This design was run with modified .lib files in place of the original ASAP7 PDK's. Gate delays, capacitances and power were changed (see the excerpt below), so these are not the results of the original ASAP7. The PDK's .lef, .gds and wire RC files are unchanged.

File: config.mk
export PLATFORM = asap7
export DESIGN_NAME = igniter_sequencer
export DESIGN_NICKNAME = d
export VERILOG_FILES = /design/src/rtl/igniter_sequencer.sv
export SDC_FILE = /design/constraint.sdc
export NUM_CORES = 1
export LEC_CHECK = 0
export BUFFER_PORTS_ARGS = -buffer_cell BUFx2_ASAP7_75t_R
export CAP_MARGIN = 20
export CORE_MARGIN = 1
export CORE_UTILIZATION = 60
export CORNER = WC
export DETAILED_ROUTE_END_ITERATION = 8
export PLACE_DENSITY = 0.8
export SYNTH_ARGS = -nofsm -noshare
export SYNTH_HDL_FRONTEND = slang
export SYNTH_SLANG_ARGS = --single-unit
export WC_NLDM_LIB_FILES = /design/modified/asap7sc7p5t_AO_RVT_SS_nldm_211120.lib /design/modified/asap7sc7p5t_INVBUF_RVT_SS_nldm_220122.lib /design/modified/asap7sc7p5t_OA_RVT_SS_nldm_211120.lib /design/modified/asap7sc7p5t_SIMPLE_RVT_SS_nldm_211120.lib /design/modified/asap7sc7p5t_SEQ_RVT_SS_nldm_220123.lib
File: constraint.sdc
# times in ps, capacitances in fF
create_clock -name sys_clk -period 1930 [get_ports sys_clk]
set_input_delay 96.5 -clock sys_clk [delete_from_list [all_inputs] [get_ports sys_clk]]
set_output_delay 96.5 -clock sys_clk [all_outputs]
set_load 0.5 [all_outputs]
File: src/rtl/igniter_sequencer.sv
// Igniter carriage command sequencer: queues "light candle N" requests, plans forward-only
// moves around the 8-slot ring, drives the move strobe, then holds ignite for a fixed dwell.
module igniter_sequencer #(
  parameter int FIFO_DEPTH    = 4,
  parameter int MAX_STEP      = 7,
  parameter int SETTLE_CYCLES = 4,
  parameter int IGNITE_CYCLES = 16
) (
  input  logic       sys_clk,
  input  logic       clr,
  input  logic       req_valid,
  input  logic [2:0] req_target,
  output logic       req_ready,
  input  logic       abort,
  output logic       enable_move,
  output logic [3:0] delta,
  output logic [2:0] position_q,
  output logic       ignite,
  output logic       busy,
  output logic       done_pulse,
  output logic [2:0] done_pos,
  output logic [2:0] state_dbg
);

  typedef enum logic [2:0] {
    S_IDLE   = 3'd0,
    S_MOVE   = 3'd1,
    S_SETTLE = 3'd2,
    S_IGNITE = 3'd3,
    S_DONE   = 3'd4
  } state_t;

  localparam int PTR_W   = (FIFO_DEPTH > 1) ? $clog2(FIFO_DEPTH) : 1;
  localparam int CNT_MAX = (SETTLE_CYCLES > IGNITE_CYCLES) ? SETTLE_CYCLES : IGNITE_CYCLES;
  localparam int CNT_W   = $clog2(CNT_MAX + 1);
  localparam logic [2:0]       STEP_MAX    = 3'(MAX_STEP);
  localparam logic [CNT_W-1:0] SETTLE_LAST = CNT_W'(SETTLE_CYCLES - 1);
  localparam logic [CNT_W-1:0] IGNITE_LAST = CNT_W'(IGNITE_CYCLES - 1);
  localparam logic [PTR_W:0]   FIFO_FULL   = (PTR_W + 1)'(FIFO_DEPTH);

  state_t           state, state_next;
  logic [CNT_W-1:0] cnt;
  logic [2:0]       remaining;
  logic [2:0]       step;
  logic [2:0]       rem_init;
  logic [2:0]       done_pos_r;

  logic [2:0]       fifo_mem [FIFO_DEPTH];
  logic [PTR_W-1:0] wr_ptr, rd_ptr;
  logic [PTR_W:0]   count;
  logic             full, empty, push, pop;

  // Handshake: a request transfers on any rising edge where req_valid && req_ready;
  // req_ready drops while full or while abort is asserted, so an abort cycle never enqueues.
  assign full      = (count == FIFO_FULL);
  assign empty     = (count == '0);
  assign req_ready = !full && !abort;
  assign push      = req_valid && req_ready;
  assign pop       = (state == S_IDLE) && !empty && !abort;
  assign rem_init  = fifo_mem[rd_ptr] - position_q;

  always_ff @(posedge sys_clk) begin
    if (push) fifo_mem[wr_ptr] <= req_target;
  end

  always_ff @(posedge sys_clk) begin
    if (clr || abort) begin
      wr_ptr <= '0;
      rd_ptr <= '0;
      count  <= '0;
    end else begin
      if (push) wr_ptr <= wr_ptr + PTR_W'(1);
      if (pop)  rd_ptr <= rd_ptr + PTR_W'(1);
      case ({push, pop})
        2'b10:   count <= count + (PTR_W + 1)'(1);
        2'b01:   count <= count - (PTR_W + 1)'(1);
        default: count <= count;
      endcase
    end
  end

  always_comb begin
    state_next = state;
    step       = (remaining > STEP_MAX) ? STEP_MAX : remaining;
    case (state)
      S_IDLE:   if (pop) state_next = (rem_init == 3'd0) ? S_IGNITE : S_MOVE;
      S_MOVE:   state_next = S_SETTLE;
      S_SETTLE: if (cnt == SETTLE_LAST) state_next = (remaining != 3'd0) ? S_MOVE : S_IGNITE;
      S_IGNITE: if (cnt == IGNITE_LAST) state_next = S_DONE;
      S_DONE:   state_next = S_IDLE;
      default:  state_next = S_IDLE;
    endcase
    if (abort) state_next = S_IDLE;
  end

  // A MOVE pulse is already on the wire, so the mirror follows it even under abort.
  always_ff @(posedge sys_clk) begin
    if (clr) begin
      state      <= S_IDLE;
      cnt        <= '0;
      remaining  <= '0;
      position_q <= '0;
      done_pos_r <= '0;
    end else begin
      state <= state_next;
      cnt   <= (state_next != state) ? '0 : cnt + CNT_W'(1);
      if (pop) remaining <= rem_init;
      if (state == S_MOVE) begin
        position_q <= position_q + step;
        remaining  <= remaining - step;
      end
      if (state == S_IGNITE && state_next == S_DONE) done_pos_r <= position_q;
    end
  end

  assign enable_move = (state == S_MOVE);
  assign delta       = (state == S_MOVE) ? {1'b0, step} : 4'd0;
  assign ignite      = (state == S_IGNITE);
  assign busy        = (state != S_IDLE);
  assign done_pulse  = (state == S_DONE);
  assign done_pos    = done_pos_r;
  assign state_dbg   = state;

endmodule

File: asap7_excerpts/config.mk
# Some lines of asap7/config.mk
# The design's config.mk overrides what is set with ?=.
export DONT_USE_CELLS          = *x1p*_ASAP7* *xp*_ASAP7*
export DONT_USE_CELLS          += SDF* ICG*
export PLACE_DENSITY ?= 0.60
export MIN_ROUTING_LAYER       ?= M2
export MIN_CLK_ROUTING_LAYER   ?= M4
export MAX_ROUTING_LAYER       ?= M7
File: asap7_excerpts/tech.lef
# Some lines of asap7/lef/asap7_tech_1x_201209.lef
LAYER M1
  TYPE ROUTING ;
  DIRECTION VERTICAL ;
  PITCH 0.036 ;
  WIDTH 0.018 ;
END M1
LAYER M2
  TYPE ROUTING ;
  DIRECTION HORIZONTAL ;
  WIDTH 0.018 ;
  PITCH 0.045 0.036 ;
END M2
LAYER M3
  TYPE ROUTING ;
  DIRECTION VERTICAL ;
  PITCH 0.036 ;
  WIDTH 0.018 ;
END M3
LAYER M4
  TYPE ROUTING ;
  DIRECTION HORIZONTAL ;
  PITCH 0.048 ;
  WIDTH 0.024 ;
END M4
LAYER M5
  TYPE ROUTING ;
  DIRECTION VERTICAL ;
  PITCH 0.048 ;
  WIDTH 0.024 ;
END M5
LAYER M6
  TYPE ROUTING ;
  DIRECTION HORIZONTAL ;
  PITCH 0.064 ;
  WIDTH 0.032 ;
END M6
LAYER M7
  TYPE ROUTING ;
  DIRECTION VERTICAL ;
  PITCH 0.064 ;
  WIDTH 0.032 ;
  TYPE ROUTING ;
  DIRECTION VERTICAL ;
END M7
# Some lines of asap7/lef/asap7sc7p5t_28_R_1x_220121a.lef
SITE asap7sc7p5t
  CLASS CORE ;
  SIZE 0.054 BY 0.270 ;
END asap7sc7p5t
File: asap7_excerpts/setRC.tcl
# Some lines of asap7/setRC.tcl
# kohm/um and fF/um, for estimates until the routed wires are extracted.
set_layer_rc -layer M2 -resistance 4.62311E-02 -capacitance 1.84542E-01
set_layer_rc -layer M3 -resistance 3.63251E-02 -capacitance 1.53955E-01
set_layer_rc -layer M4 -resistance 2.03083E-02 -capacitance 1.89434E-01
set_layer_rc -layer M5 -resistance 1.93005E-02 -capacitance 1.71593E-01
set_layer_rc -layer M6 -resistance 1.18619E-02 -capacitance 1.76146E-01
set_layer_rc -layer M7 -resistance 1.25311E-02 -capacitance 1.47030E-01
set_wire_rc -signal -resistance 3.23151E-02 -capacitance 1.73323E-01
set_wire_rc -clock -resistance 5.13971E-02 -capacitance 1.44549E-01
File: asap7_excerpts/modified/cells.lib
/* modified .lib (not the original values) */
/* An excerpt, not the whole library; the values are the modified ones that the flow read. It holds,
   for a selection of cell families, the type with the most total area after synthesis. It also
   covers part of the worst setup path after layout. Delay tables are given for some arcs of that
   path, cut to the rows and columns near its slews and loads. Where several tables fit an arc's
   edges, the slowest sets its delay; tables that set no delay on this path are left out. The other
   tables are samples, cut to their first index points. All files have the units and conditions of
   the first. Everything else is left out. */
/* /design/modified/asap7sc7p5t_AO_RVT_SS_nldm_211120.lib (modified) */
library (asap7sc7p5t_AO_RVT_SS_nldm_211120) {
  delay_model : table_lookup;
  capacitive_load_unit (1,ff);
  leakage_power_unit : "1pW";
  time_unit : "1ps";
  voltage_unit : "1V";
  nom_voltage : 0.63;
  lu_table_template (delay_template_7x7_x1) {
    variable_1 : input_net_transition;
    variable_2 : total_output_net_capacitance;
  }
  power_lut_template (power_template_7x7_x1) {
    variable_1 : input_transition_time;
    variable_2 : total_output_net_capacitance;
  }
  cell (AO21x1_ASAP7_75t_R) {
    area : 0.08748;
    leakage_power () {
      value : 1037.12;
    }
    pin (Y) {
      direction : output;
      function : "(A1 * A2) + (B)";
      max_capacitance : 46.08;
      timing () {
        related_pin : "A1";
        timing_sense : positive_unate;
        timing_type : combinational;
        cell_rise (delay_template_7x7_x1) {
          index_1 ("5, 10, 20");
          index_2 ("0.72, 1.44, 2.88");
          values ( \
            "26.7381, 32.4278, 42.9105", \
            "28.1064, 33.7995, 44.2806", \
            "30.7528, 36.4087, 46.8933" \
          );
        }
      }
      internal_power () {
        related_pin : "B";
        when : "(!A1 * !A2)";
        rise_power (power_template_7x7_x1) {
          index_1 ("5, 10");
          index_2 ("0.72, 1.44, 2.88");
          values ( \
            "0.11064, 0.11427, 0.117044", \
            "0.107435, 0.111205, 0.114241" \
          );
        }
      }
    }
    pin (A1) {
      direction : input;
      capacitance : 0.679148;
      rise_capacitance : 0.679148;
      fall_capacitance : 0.669319;
    }
    pin (A2) {
      direction : input;
      capacitance : 0.697293;
      rise_capacitance : 0.696978;
      fall_capacitance : 0.697293;
    }
    pin (B) {
      direction : input;
      capacitance : 0.698466;
      rise_capacitance : 0.69345;
      fall_capacitance : 0.698466;
    }
  }
}
/* /design/modified/asap7sc7p5t_INVBUF_RVT_SS_nldm_220122.lib (modified) */
library (asap7sc7p5t_INVBUF_RVT_SS_nldm_211120) {
  lu_table_template (delay_template_7x7_x1) {
    variable_1 : input_net_transition;
    variable_2 : total_output_net_capacitance;
  }
  cell (BUFx2_ASAP7_75t_R) {
    area : 0.0729;
    leakage_power () {
      value : 1471;
    }
    pin (Y) {
      direction : output;
      function : "A";
      max_capacitance : 92.16;
      timing () {
        related_pin : "A";
        timing_sense : positive_unate;
        timing_type : combinational;
        cell_rise (delay_template_7x7_x1) {
          index_1 ("5, 10");
          index_2 ("1.44, 2.88, 5.76");
          values ( \
            "30.2648, 36.834, 48.8131", \
            "32.6172, 39.2157, 51.0716" \
          );
        }
      }
    }
    pin (A) {
      direction : input;
      capacitance : 0.521695;
      rise_capacitance : 0.521695;
      fall_capacitance : 0.521566;
    }
  }
  cell (INVx1_ASAP7_75t_R) {
    area : 0.04374;
    leakage_power () {
      value : 282.863;
    }
    pin (Y) {
      direction : output;
      function : "!A";
      max_capacitance : 46.08;
      timing () {
        related_pin : "A";
        timing_sense : negative_unate;
        timing_type : combinational;
        cell_rise (delay_template_7x7_x1) {
          index_1 ("5, 10");
          index_2 ("0.72, 1.44, 2.88");
          values ( \
            "13.513, 19.8877, 32.475", \
            "15.9195, 22.3381, 34.9399" \
          );
        }
      }
    }
    pin (A) {
      direction : input;
      capacitance : 0.752396;
      rise_capacitance : 0.752396;
      fall_capacitance : 0.751546;
    }
  }
}
/* /design/modified/asap7sc7p5t_OA_RVT_SS_nldm_211120.lib (modified) */
library (asap7sc7p5t_OA_RVT_SS_nldm_211120) {
  lu_table_template (delay_template_7x7_x1) {
    variable_1 : input_net_transition;
    variable_2 : total_output_net_capacitance;
  }
  cell (OA211x2_ASAP7_75t_R) {
    area : 0.11664;
    leakage_power () {
      value : 1122.36;
    }
    pin (Y) {
      direction : output;
      function : "(A1 * B * C) + (A2 * B * C)";
      max_capacitance : 92.16;
    }
    pin (A1) {
      direction : input;
      capacitance : 0.624475;
      rise_capacitance : 0.621075;
      fall_capacitance : 0.624475;
    }
    pin (A2) {
      direction : input;
      capacitance : 0.664336;
      rise_capacitance : 0.664336;
      fall_capacitance : 0.663715;
    }
    pin (B) {
      direction : input;
      capacitance : 0.50362;
      rise_capacitance : 0.50362;
      fall_capacitance : 0.49671;
    }
    pin (C) {
      direction : input;
      capacitance : 0.517715;
      rise_capacitance : 0.517715;
      fall_capacitance : 0.508211;
    }
  }
  cell (OA21x2_ASAP7_75t_R) {
    area : 0.10206;
    pin (Y) {
      direction : output;
      function : "(A1 * B) + (A2 * B)";
      max_capacitance : 92.16;
      timing () {
        related_pin : "A2";
        timing_sense : positive_unate;
        timing_type : combinational;
        cell_rise (delay_template_7x7_x1) {
          index_1 ("20, 40");
          index_2 ("1.44, 2.88");
          values ( \
            "47.1614, 55.0332", \
            "55.8197, 63.6575" \
          );
        }
      }
    }
    pin (A1) {
      direction : input;
      capacitance : 0.707947;
      rise_capacitance : 0.701497;
      fall_capacitance : 0.707947;
    }
    pin (A2) {
      direction : input;
      capacitance : 0.749235;
      rise_capacitance : 0.749235;
      fall_capacitance : 0.74816;
    }
    pin (B) {
      direction : input;
      capacitance : 0.733619;
      rise_capacitance : 0.733619;
      fall_capacitance : 0.725255;
    }
  }
}
/* /design/modified/asap7sc7p5t_SIMPLE_RVT_SS_nldm_211120.lib (modified) */
library (asap7sc7p5t_SIMPLE_RVT_SS_nldm_211120) {
  lu_table_template (delay_template_7x7_x1) {
    variable_1 : input_net_transition;
    variable_2 : total_output_net_capacitance;
  }
  power_lut_template (power_template_7x7_x1) {
    variable_1 : input_transition_time;
    variable_2 : total_output_net_capacitance;
  }
  cell (AND2x2_ASAP7_75t_R) {
    area : 0.08748;
    leakage_power () {
      value : 1468;
    }
    pin (Y) {
      direction : output;
      function : "(A * B)";
      max_capacitance : 92.16;
    }
    pin (A) {
      direction : input;
      capacitance : 0.617544;
      rise_capacitance : 0.617544;
      fall_capacitance : 0.603273;
    }
    pin (B) {
      direction : input;
      capacitance : 0.676735;
      rise_capacitance : 0.676045;
      fall_capacitance : 0.676735;
    }
  }
  cell (AND4x1_ASAP7_75t_R) {
    area : 0.10206;
    pin (Y) {
      direction : output;
      function : "(A * B * C * D)";
      max_capacitance : 46.08;
      timing () {
        related_pin : "D";
        timing_sense : positive_unate;
        timing_type : combinational;
        cell_rise (delay_template_7x7_x1) {
          index_1 ("20, 40, 80");
          index_2 ("0.72, 1.44");
          values ( \
            "46.4281, 52.9465", \
            "49.7909, 56.275", \
            "55.1889, 61.8948" \
          );
        }
      }
    }
    pin (A) {
      direction : input;
      capacitance : 0.763224;
      rise_capacitance : 0.762316;
      fall_capacitance : 0.763224;
    }
    pin (B) {
      direction : input;
      capacitance : 0.705099;
      rise_capacitance : 0.705099;
      fall_capacitance : 0.692942;
    }
    pin (C) {
      direction : input;
      capacitance : 0.700086;
      rise_capacitance : 0.700086;
      fall_capacitance : 0.685816;
    }
    pin (D) {
      direction : input;
      capacitance : 0.726544;
      rise_capacitance : 0.726544;
      fall_capacitance : 0.710427;
    }
  }
  cell (FAx1_ASAP7_75t_R) {
    area : 0.20412;
    leakage_power () {
      value : 1465.78;
    }
    pin (CON) {
      direction : output;
      function : "(!A * !B) + (!A * !CI) + (!B * !CI)";
      max_capacitance : 46.08;
      timing () {
        related_pin : "CI";
        timing_sense : negative_unate;
        timing_type : combinational;
        when : "(!A * B)";
        cell_rise (delay_template_7x7_x1) {
          index_1 ("20, 40, 80, 160");
          index_2 ("0.72, 1.44");
          values ( \
            "49.62, 64.3817", \
            "59.1465, 73.6878", \
            "75.9486, 93.2206", \
            "97.4755, 120.221" \
          );
        }
      }
    }
    pin (SN) {
      direction : output;
      function : "(A * B * !CI) + (A * !B * CI) + (!A * B * CI) + (!A * !B * !CI)";
      max_capacitance : 46.08;
    }
    pin (A) {
      direction : input;
      capacitance : 1.76549;
      rise_capacitance : 1.76549;
      fall_capacitance : 1.76203;
    }
    pin (B) {
      direction : input;
      capacitance : 1.93176;
      rise_capacitance : 1.93069;
      fall_capacitance : 1.93176;
    }
    pin (CI) {
      direction : input;
      capacitance : 1.46591;
      rise_capacitance : 1.46108;
      fall_capacitance : 1.46591;
    }
  }
  cell (NAND2x1_ASAP7_75t_R) {
    area : 0.08748;
    leakage_power () {
      value : 387.562;
    }
    pin (Y) {
      direction : output;
      function : "(!A) + (!B)";
      max_capacitance : 46.08;
      timing () {
        related_pin : "B";
        timing_sense : negative_unate;
        timing_type : combinational;
        cell_fall (delay_template_7x7_x1) {
          index_1 ("160, 320");
          index_2 ("0.72, 1.44, 2.88");
          values ( \
            "34.8987, 46.7791, 65.3059", \
            "42.6195, 58.8165, 84.5738" \
          );
        }
      }
    }
    pin (A) {
      direction : input;
      capacitance : 1.20237;
      rise_capacitance : 1.20237;
      fall_capacitance : 1.16015;
    }
    pin (B) {
      direction : input;
      capacitance : 1.20178;
      rise_capacitance : 1.20166;
      fall_capacitance : 1.20178;
    }
  }
  cell (NOR2x1_ASAP7_75t_R) {
    area : 0.08748;
    leakage_power () {
      value : 1000.87;
    }
    pin (Y) {
      direction : output;
      function : "(!A * !B)";
      max_capacitance : 46.08;
      timing () {
        related_pin : "A";
        timing_sense : negative_unate;
        timing_type : combinational;
        cell_rise (delay_template_7x7_x1) {
          index_1 ("5, 10, 20");
          index_2 ("0.72, 1.44");
          values ( \
            "14.6419, 19.5245", \
            "16.3556, 21.2745", \
            "19.3223, 24.2779" \
          );
        }
      }
    }
    pin (A) {
      direction : input;
      capacitance : 1.25047;
      rise_capacitance : 1.21441;
      fall_capacitance : 1.25047;
    }
    pin (B) {
      direction : input;
      capacitance : 1.27102;
      rise_capacitance : 1.27102;
      fall_capacitance : 1.26873;
    }
  }
  cell (OR3x1_ASAP7_75t_R) {
    area : 0.08748;
    leakage_power () {
      value : 961.392;
    }
    pin (Y) {
      direction : output;
      function : "(A) + (B) + (C)";
      max_capacitance : 46.08;
      timing () {
        related_pin : "B";
        timing_sense : positive_unate;
        timing_type : combinational;
        cell_fall (delay_template_7x7_x1) {
          index_1 ("40, 80");
          index_2 ("0.72, 1.44, 2.88");
          values ( \
            "64.4636, 71.6033, 83.2004", \
            "74.1369, 81.5635, 93.5758" \
          );
        }
      }
    }
    pin (A) {
      direction : input;
      capacitance : 0.642539;
      rise_capacitance : 0.642539;
      fall_capacitance : 0.641674;
    }
    pin (B) {
      direction : input;
      capacitance : 0.597757;
      rise_capacitance : 0.590042;
      fall_capacitance : 0.597757;
    }
    pin (C) {
      direction : input;
      capacitance : 0.598366;
      rise_capacitance : 0.587913;
      fall_capacitance : 0.598366;
    }
  }
  cell (TIELOx1_ASAP7_75t_R) {
    area : 0.04374;
    leakage_power () {
      value : 0.893785;
    }
    pin (L) {
      direction : output;
      function : "0";
    }
  }
  cell (XNOR2x2_ASAP7_75t_R) {
    area : 0.16038;
    leakage_power () {
      value : 2689.57;
    }
    pin (Y) {
      direction : output;
      function : "(A * B) + (!A * !B)";
      max_capacitance : 92.16;
      timing () {
        related_pin : "B";
        timing_sense : negative_unate;
        timing_type : combinational;
        when : "!A";
        cell_rise (delay_template_7x7_x1) {
          index_1 ("20, 40");
          index_2 ("1.44, 2.88");
          values ( \
            "58.4761, 65.0129", \
            "65.5066, 72.0545" \
          );
        }
      }
      internal_power () {
        related_pin : "B";
        when : "!A";
        rise_power (power_template_7x7_x1) {
          index_1 ("5, 10, 20");
          index_2 ("1.44, 2.88");
          values ( \
            "0.383337, 0.388807", \
            "0.37983, 0.385184", \
            "0.376369, 0.381755" \
          );
        }
      }
    }
    pin (A) {
      direction : input;
      capacitance : 0.99241;
      rise_capacitance : 0.991515;
      fall_capacitance : 0.99241;
    }
    pin (B) {
      direction : input;
      capacitance : 0.94467;
      rise_capacitance : 0.94467;
      fall_capacitance : 0.851013;
    }
  }
}
/* /design/modified/asap7sc7p5t_SEQ_RVT_SS_nldm_220123.lib (modified) */
library (asap7sc7p5t_SEQ_RVT_SS_nldm_220123) {
  lu_table_template (delay_template_7x7) {
    variable_1 : input_net_transition;
    variable_2 : total_output_net_capacitance;
  }
  power_lut_template (passive_power_template_7x1) {
    variable_1 : input_transition_time;
  }
  cell (DFFHQNx1_ASAP7_75t_R) {
    area : 0.2916;
    leakage_power () {
      value : 1385.23;
    }
    pin (QN) {
      direction : output;
      function : "IQN";
      max_capacitance : 46.08;
      timing () {
        related_pin : "CLK";
        timing_sense : non_unate;
        timing_type : rising_edge;
        cell_rise (delay_template_7x7) {
          index_1 ("80, 160, 320");
          index_2 ("11.52, 23.04, 46.08");
          values ( \
            "191.285, 274.1, 438.996", \
            "207.775, 290.572, 455.466", \
            "230.785, 313.637, 478.754" \
          );
        }
      }
    }
    pin (CLK) {
      direction : input;
      capacitance : 0.661024;
      rise_capacitance : 0.660919;
      fall_capacitance : 0.661024;
      internal_power () {
        when : "(!D * !QN)";
        fall_power (passive_power_template_7x1) {
          index_1 ("5, 10");
          values ( \
            "0.613771, 0.610911" \
          );
        }
      }
    }
    pin (D) {
      direction : input;
      capacitance : 0.776594;
      rise_capacitance : 0.776594;
      fall_capacitance : 0.767612;
    }
    ff (IQN,IQNN) {
      clocked_on : "CLK";
      next_state : "!D";
    }
  }
}
The following results are with the modified .lib, not the original.
The excerpt's cells in the synthesized netlist
Cells by type: DFFHQNx1 (number 38, total area 11.081 sq um); XNOR2x2 (number 11, total area 1.764 sq um); AO21x1 (number 20, total area 1.750 sq um); NOR2x1 (number 19, total area 1.662 sq um); OA211x2 (number 13, total area 1.516 sq um); AND2x2 (number 13, total area 1.137 sq um); INVx1 (number 26, total area 1.137 sq um); NAND2x1 (number 13, total area 1.137 sq um); OR3x1 (number 5, total area 0.437 sq um); FAx1 (number 2, total area 0.408 sq um); OA21x2 (number 4, total area 0.408 sq um); BUFx2 (number 5, total area 0.364 sq um); AND4x1 (number 3, total area 0.306 sq um); TIELOx1 (number 1, total area 0.044 sq um); other types (16) (number 39, total area 4.243 sq um); total (number 212, total area 27.396 sq um).

Worst setup path after layout, arc by arc
Extracted parasitics: loads include the wires, and delays are computed at the effective capacitance, not at the whole load.

Path type: register to register. Clock arrival at the launching flip-flop: 112.5 ps.

Arcs: DFFHQNx1 (pins CLK to QN, transitions rise to rise, wire delay to the input 0.0 ps, slew at the input 99.4 ps, load capacitance 12.12 fF, arc delay 199.1 ps); NAND2x1 (pins B to Y, transitions rise to fall, wire delay to the input 1.1 ps, slew at the input 214.0 ps, load capacitance 0.61 fF, arc delay 35.5 ps); OA211x2 (pins B to Y, transitions fall to fall, wire delay to the input 0.0 ps, slew at the input 52.6 ps, load capacitance 2.14 fF, arc delay 99.1 ps); OR3x1 (pins B to Y, transitions fall to fall, wire delay to the input 0.1 ps, slew at the input 41.9 ps, load capacitance 2.24 fF, arc delay 78.4 ps); FAx1 (pins CI to CON, transitions fall to rise, wire delay to the input 0.2 ps, slew at the input 46.9 ps, load capacitance 1.06 fF, arc delay 69.0 ps); XNOR2x2 (pins B to Y, transitions rise to fall, wire delay to the input 0.1 ps, slew at the input 112.0 ps, load capacitance 0.91 fF, arc delay 89.6 ps); XNOR2x2 (pins B to Y, transitions fall to rise, wire delay to the input 0.1 ps, slew at the input 21.8 ps, load capacitance 2.16 fF, arc delay 62.3 ps); AND4x1 (pins D to Y, transitions rise to rise, wire delay to the input 0.2 ps, slew at the input 30.9 ps, load capacitance 0.83 fF, arc delay 49.2 ps); OA21x2 (pins A2 to Y, transitions rise to rise, wire delay to the input 0.1 ps, slew at the input 27.3 ps, load capacitance 0.82 fF, arc delay 46.9 ps).

Arrival: 843.5 ps. Required time: 2019.6 ps. Setup slack: 1176.1 ps.

The following results are with the modified .lib, not the original.
==> impl_results.html <==
<table>
<tr><th>Metric</th><th>Value</th></tr>
<tr><th colspan="2">Logic synthesis</th></tr>
<tr><td>Mean cell area of the mapped netlist</td><td>between 0.1 and 0.15 um^2</td></tr>
<tr><td>Yosys warning count</td><td>1</td></tr>
<tr><td>Yosys top cell area share</td><td>40.4%</td></tr>
<tr><td>Distinct cell type count after synthesis</td><td>30</td></tr>
<tr><td>Dominant cells by area after synthesis</td><td>DFFHQNx1_ASAP7_75t_R, XNOR2x2_ASAP7_75t_R, AO21x1_ASAP7_75t_R</td></tr>
<tr><td>Share of the yosys chip area belonging to registers</td><td>40.4%</td></tr>
<tr><td>Flip-flop and latch count after synthesis</td><td>38</td></tr>
<tr><td>Post-Synthesis Cells</td><td>roughly 210</td></tr>
<tr><td>Area of the mapped netlist</td><td>~27 um^2</td></tr>
<tr><td>Top cell type by total area after synthesis</td><td>DFFHQNx1_ASAP7_75t_R</td></tr>
<tr><td>Syn_nets</td><td>221</td></tr>
<tr><th colspan="2">Power</th></tr>
<tr><td>Switching part of the total</td><td>approximately 29%</td></tr>
<tr><td>Net switching power</td><td>about 0.015 mW</td></tr>
<tr><td>Leak</td><td>between 200 and 250 nW</td></tr>
<tr><td>Int Pwr</td><td>approximately 0.038 mW</td></tr>
<tr><td>Power Dens Cells</td><td>about 1800 nW/um^2</td></tr>
<tr><td>Part of the total power dissipated in combinational logic</td><td>20.1%</td></tr>
<tr><td>Largest voltage drop on the vdd net</td><td>between 0.3 and 0.4 mV</td></tr>
<tr><td>Clk network pwr share</td><td>between 20% and 30%</td></tr>
<tr><td>Power share of the sequential group</td><td>between 50% and 60%</td></tr>
<tr><th colspan="2">Setup path</th></tr>
<tr><td>Worst EP arrival</td><td>844 ps</td></tr>
<tr><td>Max FO, Critical Path</td><td>12</td></tr>
<tr><td>Reg-to-Reg End</td><td>state_dbg[1]</td></tr>
<tr><td>Slack of the worst reg-to-reg path</td><td>~1200 ps</td></tr>
<tr><td>Critical path endpoint category</td><td>flop</td></tr>
<tr><td>Type of element launching the critical path</td><td>flop</td></tr>
<tr><td>Path depth of the worst reg2reg path</td><td>8</td></tr>
<tr><td>Kind of critical path</td><td>flop to flop</td></tr>
<tr><td>Cell repeated most along the worst path</td><td>XNOR2x2_ASAP7_75t_R</td></tr>
<tr><td>Cells traversed along the worst timing path</td><td>NAND2x1 &gt; OA211x2 &gt; OR3x1 &gt; FAx1 &gt; XNOR2x2 &gt; XNOR2x2 &gt; AND4x1 &gt; OA21x2</td></tr>
<tr><td>CP Data Required Time</td><td>2020 ps</td></tr>
<tr><td>CP max stage cell</td><td>DFFHQNx1_ASAP7_75t_R</td></tr>
<tr><td>Peak per-stage delay on the critical path</td><td>199 ps</td></tr>
<tr><th colspan="2">STA</th></tr>
<tr><td>RSZ-0062 raised after global routing</td><td>no</td></tr>
<tr><td>Maximum operating frequency</td><td>around 1300 MHz</td></tr>
<tr><td>Fin. Hold Viols</td><td>0</td></tr>
<tr><td>Min cycle time layout</td><td>about 750 ps</td></tr>
<tr><td>Final-layout setup total negative slack</td><td>0 ps</td></tr>
<tr><td>Share of the cycle needed by the critical path after routing</td><td>between 30 and 40%</td></tr>
<tr><td>Number of slew-limit violations in the final report</td><td>0</td></tr>
<tr><td>Tightest Pin Transition</td><td>around 210 ps</td></tr>
<tr><td>Worst-case headroom to the max-slew limit</td><td>roughly a third</td></tr>
<tr><td>Setup skew after layout</td><td>around 14 ps</td></tr>
<tr><td>Slack of the critical path</td><td>about 1200 ps</td></tr>
<tr><td>Final setup violation count</td><td>0</td></tr>
<tr><td>Worst hold-check slack</td><td>roughly 15 ps</td></tr>
<tr><th colspan="2">Placement</th></tr>
<tr><td>Post-placement cell area</td><td>29.7 um^2</td></tr>
<tr><td>Port buffer count</td><td>23</td></tr>
<tr><td>Worst Setup Slack post-DPL</td><td>1197 ps</td></tr>
<tr><td>Dpl hpwl</td><td>~340 um</td></tr>
<tr><td>Cell count after placement</td><td>~280</td></tr>
<tr><td>Weighted congestion reported at the end of routability-driven placement</td><td>about 0.5</td></tr>
<tr><th colspan="2">Clocking</th></tr>
<tr><td>H-tree lvl count</td><td>2</td></tr>
<tr><td>Clock root cell</td><td>BUFx2_ASAP7_75t_R</td></tr>
<tr><td>Clock tree from TritonCTS</td><td>done</td></tr>
<tr><td>Insertion delay of the later-clocked pin in the worst-skew pair</td><td>approximately 110 ps</td></tr>
<tr><td>CTS Buf Count</td><td>5</td></tr>
<tr><td>Number of sinks handled by clock tree synthesis</td><td>38</td></tr>
<tr><td>Post-cts gate resize count</td><td>0</td></tr>
<tr><td>Buffers from clock root to sink, at most</td><td>2</td></tr>
<tr><td>Post-CTS Repair Setup Buffers</td><td>0</td></tr>
<tr><td>Clock transition at the register clock pins on the worst setup and hold paths after CTS</td><td>100 ps</td></tr>
<tr><td>Number of buffers added to fix hold violations after cts</td><td>1</td></tr>
<tr><th colspan="2">Detailed routing</th></tr>
<tr><td>Drt total wl</td><td>~430 um</td></tr>
<tr><td>DR vias/cell</td><td>around 6.4</td></tr>
<tr><td>Remaining routing DRC violations</td><td>0</td></tr>
<tr><td>Routed via count</td><td>1829</td></tr>
<tr><td>Detail Route Antenna Nets</td><td>0</td></tr>
<tr><td>Initial DRT Pass Iterations</td><td>2</td></tr>
<tr><td>Drt wl/cell</td><td>roughly 1.5 um</td></tr>
<tr><td>DRC marker count from the first detailed-route iteration</td><td>45</td></tr>
<tr><th colspan="2">Die</th></tr>
<tr><td>Starting density of the core</td><td>roughly 63%</td></tr>
<tr><td>Vertical die dimension</td><td>8.76 um</td></tr>
<tr><td># rows</td><td>24</td></tr>
<tr><td>Floorplan die width</td><td>slightly below 9 um</td></tr>
<tr><td>Area of the core</td><td>~43 um^2</td></tr>
<tr><td>Num ports</td><td>25</td></tr>
<tr><td>Area of the die</td><td>76.7 um^2</td></tr>
<tr><th colspan="2">Cells and area</th></tr>
<tr><td>Growth of design area from synthesis to finish</td><td>11.2%</td></tr>
<tr><td>Finished Layout Cells</td><td>284</td></tr>
<tr><td>Antenna fix cells</td><td>0</td></tr>
<tr><td>Layout Cell Area excl Fill</td><td>roughly 30 um^2</td></tr>
<tr><td>Highest-count cells in the layout ignoring fill and taps</td><td>DFFHQNx1_ASAP7_75t_R, BUFx2_ASAP7_75t_R, INVx1_ASAP7_75t_R, AO21x1_ASAP7_75t_R, NOR2x1_ASAP7_75t_R</td></tr>
<tr><td>Commonest non-fill, non-tap cell in the layout</td><td>DFFHQNx1_ASAP7_75t_R</td></tr>
<tr><td>Final nets</td><td>244</td></tr>
<tr><td>Share of cells above drive strength 1</td><td>between 30 and 40%</td></tr>
<tr><th colspan="2">Worst hold path</th></tr>
<tr><td>Worst Min Path Start</td><td>abort</td></tr>
<tr><td>Endpoint with the worst hold slack</td><td>state_dbg[0]</td></tr>
<tr><td>Worst Hold Path Cells</td><td>2</td></tr>
<tr><td>Worst min-delay path category</td><td>input port to flop</td></tr>
<tr><th colspan="2">Global routing</th></tr>
<tr><td>Number of global-route vias before repair</td><td>between 1500 and 2000</td></tr>
<tr><td>Grt ovf</td><td>0</td></tr>
<tr><td>GRT Util Overall</td><td>around 7.4%</td></tr>
<tr><td>First-pass GRT wire length</td><td>about 740 um</td></tr>
<tr><td>Pin count of the biggest net entering global routing</td><td>14</td></tr>
<tr><th colspan="2">Run status</th></tr>
<tr><td>Status</td><td>finished, final reports clean</td></tr>
<tr><th colspan="2">Job</th></tr>
<tr><td>Max cap viols</td><td>0</td></tr>
</table>
==> worst max path at each step <==
stage	start	endpoint	slack [ps]	cells past startpoint
floorplan	flop	state_dbg[1]	1216	9
finish	flop	state_dbg[1]	1176	8
detailed placement	flop	state_dbg[1]	1197	8
CTS	flop	state_dbg[1]	1174	8
global route	flop	state_dbg[1]	1159	8
global placement	flop	state_dbg[1]	1207	8
==> power groups by stage <==
stage / clock network, mW / logic [mW] / registers [mW]
after global placement: 0 / 0.0105 / 0.0315
after global routing: 0.0128 / 0.0112 / 0.0308
after detailed placement: 0 / 0.0107 / 0.0315
final: 0.0121 / 0.0108 / 0.0307
after floorplan: 0 / 0.0101 / 0.0312
after CTS: 0.0123 / 0.0108 / 0.0307
==> Yosys cell counts, drive strengths merged <==
library cell	n
AND2	13
AOI22	1
BUF	8
FA	2
AND4	5
NAND3	1
OAI21	5
DFFHQN	38
TIELO	1
OA211	13
OA21	4
AO221	1
OR3	5
OR5	1
XOR2	2
NOR2	19
AOI211	1
OR4	1
XNOR2	11
AND3	15
OR2	4
AO21	20
AOI21	1
INV	27
NAND2	13
==> state kept, by name, indices dropped and copies added, names as in the netlist, named ones only <==
| name | count |
|---|---|
| done_pos | 3 |
| rd_ptr | 2 |
| remaining | 3 |
| wr_ptr | 2 |
| state_dbg | 3 |
| cnt | 5 |
| count | 3 |
| fifo_mem | 12 |
| position_q | 3 |
==> cells by family (layout without fill, tap and decap cells) <==
family / count (synthesis) / in the layout / share of synthesized area [%]
XOR/XNOR: 13 / 13 / 7.61
other: 1 / 1 / 0.160
buffers and inverters: 35 / 59 / 7.08
flip-flops: 38 / 38 / 40.4
AO/OA/AOI/OAI: 46 / 46 / 17.7
adder cells (fa/ha/maj): 2 / 2 / 1.49
AND/OR/NAND/NOR: 77 / 77 / 25.5
==> cell type report <==
type / instances / area [um^2]
clock buffers: 5 / 0.365
repair buffers: 24 / 1.75
inverters: 27 / 1.20
flip-flops and latches: 38 / 11.1
clock inverters: 3 / 0.292
tie cells: 1 / 0.0437
well taps: 48 / 1.40
multi-input cells: 138 / 14.3
fillers: 246 / 12.9
==> metrics by stage <==
stage / total power [mW] / util [%]
floorplan: 0.0413 / -
global placement: 0.0421 / 68.5
detailed placement: 0.0423 / 68.5
CTS: 0.0537 / 70.2
global route: 0.0548 / 70.2
finish: 0.0536 / 70.2
==> critical path, delay by kind of cell, from the launching register on <==
kind,cells,cell delay [ps]
DFF,1,199
and+or+nand+nor,3,163
xor gates and xnor gates,2,152
AOI/OAI and AO/OA,2,146
adders and majority gates,1,69
==> per-layer routing <==
metal | track usage (%) | routed length (um) | up-vias
M5 | 2.97 | 19 | 0
M4 | 2.52 | 39 | 19
M7 | 0 | 0 | -
M1 | - | - | 739
M3 | 14.0 | 203 | 88
M2 | 16.5 | 170 | 983
M6 | 0 | 0 | 0
No activity file was read; power rests on OpenSTA's default activity.
